$ cat config.mk
export PLATFORM = ihp-sg13g2
export DESIGN_NAME = fetch_stage
export DESIGN_NICKNAME = d
export VERILOG_FILES = /design/src/rtl/rv_core_pkg.sv /design/src/rtl/fetch_stage_if_id_reg.sv /design/src/rtl/fetch_stage.sv
export SDC_FILE = /design/constraint.sdc
export NUM_CORES = 1
export LEC_CHECK = 0
export BUFFER_PORTS_ARGS = -buffer_cell sg13g2_buf_2
export CAP_MARGIN = 20
export CORE_MARGIN = 17
export CORE_UTILIZATION = 47
export CTS_CLUSTER_DIAMETER = 30
export DETAILED_ROUTE_END_ITERATION = 16
export GPL_TIMING_DRIVEN = 0
export PLACE_DENSITY = 0.81
export SYNTH_ARGS = -nofsm -noshare
export SYNTH_HDL_FRONTEND = slang
export SYNTH_SLANG_ARGS = --single-unit
$ cat constraint.sdc
create_clock -name clk -period 1.4 [get_ports clk]
set_input_delay 0 -clock clk [delete_from_list [all_inputs] [get_ports clk]]
set_output_delay 0 -clock clk [all_outputs]
set_load 0.02 [all_outputs]
$ cat src/rtl/rv_core_pkg.sv
// Shared core types: data width, bubble encoding, fetch FSM states and the
// IF/ID pipeline record.
package rv_core_pkg;

    localparam int XLEN = 32;
    localparam logic [XLEN-1:0] NOP_INSTR = 32'h0000_0013;

    typedef enum logic [1:0] {
        FILL  = 2'd0,
        RUN   = 2'd1,
        FAULT = 2'd2
    } fetch_state_t;

    typedef struct packed {
        logic            valid;
        logic [XLEN-1:0] pc;
        logic [XLEN-1:0] instr;
        logic [XLEN-1:0] pc_plus4;
    } if_id_t;

endpackage

$ cat src/rtl/fetch_stage_if_id_reg.sv
// Generic pipeline register for an if_id_t record with load, flush and hold.
// Flush inserts a bubble but keeps the pc fields for debug visibility.
module if_id_reg
    import rv_core_pkg::*;
#(
    parameter logic [XLEN-1:0] BUBBLE = NOP_INSTR
) (
    input  logic   clk,
    input  logic   reset,
    input  logic   load,
    input  logic   flush,
    input  if_id_t d,
    output if_id_t q
);

    always_ff @(posedge clk) begin
        // NOTE: registers use <= so every flop samples pre-edge values,
        // independent of statement order within or across blocks.
        if (reset) begin
            q.valid    <= 1'b0;
            q.pc       <= '0;
            q.instr    <= BUBBLE;
            q.pc_plus4 <= '0;
        end else if (flush) begin
            q.valid <= 1'b0;
            q.instr <= BUBBLE;
        end else if (load) begin
            q <= d;
        end
    end

endmodule

$ cat src/rtl/fetch_stage.sv
// Instruction-fetch stage: owns the PC, drives the combinational imem read
// and fills the IF/ID register, with stall, redirect/flush and sticky fault.
module fetch_stage #(
    parameter logic [31:0] RESET_PC  = 32'h0000_0000,
    parameter int unsigned MEM_BYTES = 32,
    parameter logic [31:0] NOP_INSTR = rv_core_pkg::NOP_INSTR
) (
    input  logic        clk,
    input  logic        reset,
    input  logic        stall,
    input  logic        redirect_valid,
    input  logic [31:0] redirect_target,
    output logic [31:0] imem_addr,
    input  logic [31:0] imem_instr,
    output logic        id_valid,
    output logic [31:0] id_pc,
    output logic [31:0] id_instr,
    output logic [31:0] id_pc_plus4,
    output logic        fetch_fault
);

    import rv_core_pkg::*;

    // Highest word-aligned address that still fits a full 32-bit fetch.
    localparam logic [XLEN-1:0] PC_LAST = MEM_BYTES - 32'd4;

    fetch_state_t    state, state_next;
    logic [XLEN-1:0] pc, pc_next, pc_plus4;
    logic            load, flush, pc_illegal;
    if_id_t          fetch_word, id_q;

    assign pc_plus4   = pc + 32'd4;
    assign pc_illegal = (pc[1:0] != 2'b00) || (pc > PC_LAST);
    assign fetch_word = '{valid: 1'b1, pc: pc, instr: imem_instr, pc_plus4: pc_plus4};

    always_comb begin
        // NOTE: every output gets a default first so no path leaves one
        // unassigned, which would otherwise infer a latch.
        state_next = state;
        pc_next    = pc;
        load       = 1'b0;
        flush      = 1'b0;
        unique case (state)
            FILL: state_next = RUN;
            RUN: begin
                if (redirect_valid) begin
                    pc_next = redirect_target;
                    flush   = 1'b1;
                end else if (!stall) begin
                    if (pc_illegal) begin
                        state_next = FAULT;
                        flush      = 1'b1;
                    end else begin
                        load    = 1'b1;
                        pc_next = pc_plus4;
                    end
                end
            end
            FAULT: ;
            default: state_next = FILL;
        endcase
    end

    always_ff @(posedge clk) begin
        if (reset) begin
            state <= FILL;
            pc    <= RESET_PC;
        end else begin
            state <= state_next;
            pc    <= pc_next;
        end
    end

    if_id_reg #(
        .BUBBLE(NOP_INSTR)
    ) u_if_id (
        .clk  (clk),
        .reset(reset),
        .load (load),
        .flush(flush),
        .d    (fetch_word),
        .q    (id_q)
    );

    // FAULT is only left through reset, so the state itself is the sticky flag.
    assign fetch_fault = (state == FAULT);
    assign imem_addr   = pc;
    assign id_valid    = id_q.valid;
    assign id_pc       = id_q.pc;
    assign id_instr    = id_q.instr;
    assign id_pc_plus4 = id_q.pc_plus4;

endmodule

Word-level counts from Yosys, hierarchy flattened
Index checks and enable logic that the tools add are counted.

Flip-flop bits (word level): 131. Input bits: 68. Output and inout port bits: 130.

Add/subtract/negate cells: 1. Magnitude comparators: 1. Equal/unequal tests: 7. Mux-type cells: 15. Bitwise operators: 2. Reduce and logical (&&, ||, !) cells: 7.

Operator list (number): $mux W32 (3); $add A32 B3 Y32 const B (1); $gt A32 B5 Y1 const B (1); $mux W1 (8); $ne A2 B2 Y1 const B (4); $mux W2 (3); $pmux W2 S3 (1); $reduce_and A4 Y1 (1); $reduce_and A3 Y1 (1); $eq A2 B1 Y1 const B (1); $eq A2 B2 Y1 const B (1); $logic_not A2 Y1 (1); $ne A2 B1 Y1 const B (1); $not A1 Y1 (2); $reduce_and A2 Y1 (1); $reduce_bool A2 Y1 (1); $reduce_or A2 Y1 (1); $logic_or A1 B1 Y1 (1).

Longest topological paths before layout
Depth after elaboration: 8. Depth in mapped cells: 9. Gate-level depth less buffers: 5.

Modules after synthesis
From an unflattened synthesis, not the netlist that was laid out.

Cells, all modules: 726. Area total of the unflattened synthesis: 12969.1 um^2.

Modules (own cells, without submodules): if_id_reg (times used 1, cells an instance 421, area each 8576.7 um^2, sequential area each 4751.9 um^2); fetch_stage (times used 1, cells an instance 305, area each 4392.4 um^2, sequential area each 1665.6 um^2).

Worst setup path before layout
OpenSTA, ideal clock, no wires.

Kind: register to register. From: register pc[25] (netlist: imem_addr[25]). To: register u_if_id.q[32] (netlist bit). Setup time: 0.119 ns. Arrival time: 1.279 ns. Data required time: 1.281 ns. Slack: 0.002 ns. Cell stages (with the launch flop): 9. Cells stage by stage: dfrbpq_1 -> buf_8 -> nor4_2 -> nand4_1 -> nor4_1 -> buf_2 -> buf_8 -> mux2_1 -> or2_1.

Word-level cells in the longest chain between the ends: 7. Elaborated cells between the ends (all ways): 11. Those cells by class: order compare: 1; mux: 8; reduce/logical: 2.

Ends and longest elaborated chain: start: declaration (RTL line fetch_stage.sv:28) `logic [XLEN-1:0] pc, pc_next, pc_plus4;`; start signal: assignment (RTL line fetch_stage.sv:70) `pc <= pc_next;`; $gt A32 B5 Y1 (*) (RTL line fetch_stage.sv:33) `assign pc_illegal = (pc[1:0] != 2'b00) || (pc > PC_LAST);`; $logic_or A1 B1 Y1 (*) (RTL line fetch_stage.sv:33); $mux W1 (RTL line fetch_stage.sv:50) `if (pc_illegal) begin`; $mux W1 (RTL line fetch_stage.sv:49) `end else if (!stall) begin`; $mux W1 (RTL line fetch_stage.sv:46) `if (redirect_valid) begin`; $mux W1 (RTL line fetch_stage.sv:43) `unique case (state)`; $reduce_or A2 Y1 (no source line); end: declaration (RTL line fetch_stage_if_id_reg.sv:13) `output if_id_t q`.

Every way passes the cells marked *; elsewhere a longest branch is shown, timed or not. A chain may end at the register's enable or synchronous reset.

Worst setup path in the final report
From: register pc[15] (netlist: imem_addr[15]). To: register u_if_id.q[32] (netlist bit).

Same word-level chain as after synthesis.

==> out/results.md <==
Floorplanning
• vertical die dimension: 183 um
• number of placement rows: 38
• effective utilization at floorplan: 0.489
• Std-Cell Core Area: 0.0214 mm^2
• Total Die Area: 0.0335 mm^2
• number of tap cells inserted: 0
• number of top-level pins: 198
• x dimension of the die: 183 um

Synthesis
• register bit total from synthesis: 129
• average size of a mapped cell: 19.1 um^2
• count of unique library cells instantiated by Yosys: 31
• library cell occupying the most area in the post-synthesis netlist: sg13g2_dfrbpq_1
• Seq/Total Area, Yosys: 0.605
• Netlist Area Pre-Place: 0.0104 mm^2
• total of warnings raised by yosys: 1
• Syn Inst Count: 548
• Yosys top cell area share: 0.605
• top area cells in the synthesized netlist: sg13g2_dfrbpq_1, sg13g2_and2_1, sg13g2_nand2_1

Routing
• post-DR vias/cell: 5.70
• first drt pass iteration count: 5
• vias after detailed routing: 6087
• DRT antenna net count: 0
• total DRC errors in the routed layout: 0
• routed wirelength normalized by instance count: 29.9 um
• number of violations reported at the end of detailed-routing iteration 0: 523
• wire length after detailed routing: 31.9 mm

Timing
• fin worst setup slack: -0.239 ns
• worst clock skew: 0.00726 ns
• number of endpoints failing setup at the final stage: 123
• tightest slew margin relative to the limit: 0.902
• achievable frequency: 0.610 GHz
• RSZ-0062 raised after global routing: true
• number of endpoints with negative hold slack in the final report: 0
• final slew viol count: 0
• Worst-Margin Slew: 0.246 ns
• clock period minus worst slack: 1.64 ns
• pins over their fanout limit: 1
• period utilisation layout: 1.17

Cells and area
• area growth from synthesis to layout: 70.1%
• Final nets: 1137
• Non-Filler Instances: 1068
• final antenna diode count: 0
• fraction of final layout cells sized beyond drive strength 1: 0.382
• number of inserted filler cells in the final layout: 640
• share of the core filled with cells in the final layout: 0.831

Placement
• Final HPWL DP: 18.7 mm
• Routability Congestion: 0.535
• total placed cells including tap cells: 904
• port bufs: 195

Worst setup path
• Req. time, crit path: 1.65 ns
• category of the worst setup path capture point: flop
• crit path max fanout: 4
• flop2flop setup slack: -0.24 ns
• launching element type of the critical path: flop
• crit path DAT: 1.89 ns
• category of the most critical setup path: reg -> reg

Global routing
• vias in the first global route: 5984
• Tot GR Track Use: 0.122
• number of antenna violations at the first check in global routing: 0
• overflow left after global routing: 0
• global-route wire length before repair: 45.4 mm
• largest net degree at the start of global routing: 17

Status
• result of the run: finished, violations left
• violations in the final reports: max-fanout violations, negative setup slack

Clocking
• CTS tree: built
• post-CTS clock slew at the launch and capture registers of the worst setup and hold paths: 0.03 ns
• number of clock sinks: 129
• deepest clock path buffer count: 3
• H-tree depth: 5
• total clock buffers created by CTS: 49
• CTS root buffer: sg13g2_buf_8
• source-to-sink clock delay at the later pin of the worst-skew pair: 0.37 ns

Flow run
• max-cap viol count: 0

Power
• areal power density over the cells: 617 mW/mm^2
• peak ir drop on the vdd network: 5530 uV
• leak pwr: 442 nW

Hold path
• class of the tightest hold or removal check: in -> reg

[critical path, cell delays in order, from the launching register on]
cell             delay, ns
sg13g2_dfrbpq_2       0.20
sg13g2_nor4_2         0.19
sg13g2_nand4_1        0.19
sg13g2_buf_2          0.13
sg13g2_nor4_2         0.13
sg13g2_buf_2          0.16
sg13g2_buf_8          0.10
sg13g2_buf_1          0.09
sg13g2_buf_8          0.08
sg13g2_mux2_1         0.16
sg13g2_or2_1          0.10
[synth_stat cells]
master and instances:
sg13g2_dfrbpq_1 129, sg13g2_and2_1 66, sg13g2_nand2_1 58, sg13g2_a21oi_1 43
sg13g2_nand2b_1 42, sg13g2_o21ai_1 26, sg13g2_nand4_1 18, sg13g2_buf_1 17
sg13g2_a221oi_1 14, sg13g2_buf_8 14, sg13g2_inv_1 14, sg13g2_nor2_1 14
sg13g2_nor4_1 14, sg13g2_nor3_1 13, sg13g2_nand3_1 11, sg13g2_a22oi_1 9
sg13g2_buf_4 9, sg13g2_buf_2 8, sg13g2_or2_1 5, sg13g2_mux2_1 4
sg13g2_nor4_2 4, sg13g2_nor2b_1 3, sg13g2_and3_1 2, sg13g2_nand2b_2 2
sg13g2_or2_2 2, sg13g2_xnor2_1 2, sg13g2_nand3b_1 1, sg13g2_nor2_2 1
sg13g2_nor2b_2 1, sg13g2_nor3_2 1, sg13g2_tiehi 1
[cell families (layout without fill, tap and decap cells)]
kind of cell	Yosys count	in the layout	synth area share
other	1	129	0.000695
AO/OA/AOI/OAI	92	92	0.0887
AND/OR/NAND/NOR	258	258	0.226
XOR/XNOR	2	2	0.00278
multiplexers	4	4	0.00695
buffers and inverters	62	454	0.0702
flip-flops	129	129	0.605
[report_power, final]
part	total [mW]	switching [mW]	internal, mW
Sequential	5.14	0.0535	5.08
Combinational	1.06	0.498	0.564
Clock	4.77	1.39	3.38
Total	11.0	1.94	9.03
[state kept, by name (all words and copies together), names as in the netlist]
name	flops
imem_addr	32
state	2
u_if_id.q	95
[cell type report]
| class | instances | area, um^2 | share of cell area |
|---|---|---|---|
| clock buffer | 49 | 1500 | 0.0847 |
| clock inverter | 1 | 5.44 | 0.000306 |
| sequential | 129 | 6350 | 0.358 |
| inverter | 14 | 76.2 | 0.00429 |
| tie | 129 | 936 | 0.0527 |
| buffer | 42 | 882 | 0.0496 |
| multi-input combinational | 356 | 3720 | 0.209 |
| timing repair buffer | 348 | 4290 | 0.241 |
[per-layer routing]
| layer | track usage | up-vias | routed length [um] | share of wire |
|---|---|---|---|---|
| Metal1 | - | 2896 | - | - |
| Metal2 | 0.318 | 2757 | 16500 | 0.52 |
| Metal3 | 0.167 | 421 | 12100 | 0.38 |
| Metal4 | 0.0221 | 13 | 3250 | 0.10 |
| Metal5 | 0 | - | 82 | 0.0026 |
[per-stage QoR]
stage / instance area [um^2] / power, mW / hold WS (ns) / setup TNS (ns) / setup WS, ns
4_1_cts: 17200 / 10.8 / 0.00859 / -5.42 / -0.108
3_3_place_gp: 13100 / 5.74 / 0.171 / -14.78 / -0.197
3_5_place_dp: 13400 / 5.78 / 0.173 / -43.31 / -0.627
2_1_floorplan: 11400 / 5.54 / 0.105 / 0 / 0.00201
5_1_grt: 17800 / 11.3 / 0.0570 / -29.12 / -0.343
6_report: 17800 / 11.0 / 0.0407 / -17.83 / -0.239
[path summary, 6_finish.rpt]
path                            cells after the start                          to                       start
worst max-delay path                               10  u_if_id.q[32]$_SDFFE_PP1P_  imem_addr[15]$_SDFFE_PP0P_
worst min-delay path                                4  imem_addr[20]$_SDFFE_PP0P_              redirect_valid
worst max register to register                     10  u_if_id.q[32]$_SDFFE_PP1P_  imem_addr[15]$_SDFFE_PP0P_
worst min register to register                      1  u_if_id.q[14]$_SDFFE_PP0P_  u_if_id.q[14]$_SDFFE_PP0P_
[repair_timing]
action,CTS,global route
setup endpoints to repair,123,126
hold buffers,67,0
pin swaps,38,29
endpoints found under the hold margin,67,0
setup buffers,26,29
resized for setup,136,67
[cells in the final DEF (no fill, tap or decap)]
cell	count
sg13g2_nand2_2	27
sg13g2_nand2b_1	41
sg13g2_nor2_2	6
sg13g2_nor3_2	3
sg13g2_buf_2	214
sg13g2_dlygate4sd3_1	67
sg13g2_buf_1	59
sg13g2_dfrbpq_1	112
sg13g2_a221oi_1	14
sg13g2_buf_16	41
sg13g2_a21oi_1	17
sg13g2_or2_2	2
sg13g2_dfrbpq_2	17
sg13g2_nand3b_1	1
sg13g2_nor4_2	9
sg13g2_nor2b_2	2
sg13g2_tiehi	129
sg13g2_buf_8	56
sg13g2_mux2_1	4
sg13g2_buf_4	2
sg13g2_and3_1	2
sg13g2_nand4_1	18
sg13g2_nand3_1	11
sg13g2_nor3_1	11
sg13g2_inv_1	15
sg13g2_nand2_1	31
sg13g2_nor4_1	9
sg13g2_and2_1	66
sg13g2_nor2b_1	2
sg13g2_a21oi_2	26
sg13g2_o21ai_1	26
sg13g2_nand2b_2	3
sg13g2_nor2_1	9
sg13g2_or2_1	5
sg13g2_a22oi_1	9
sg13g2_xnor2_1	2
(Power assumes the default switching activity.)
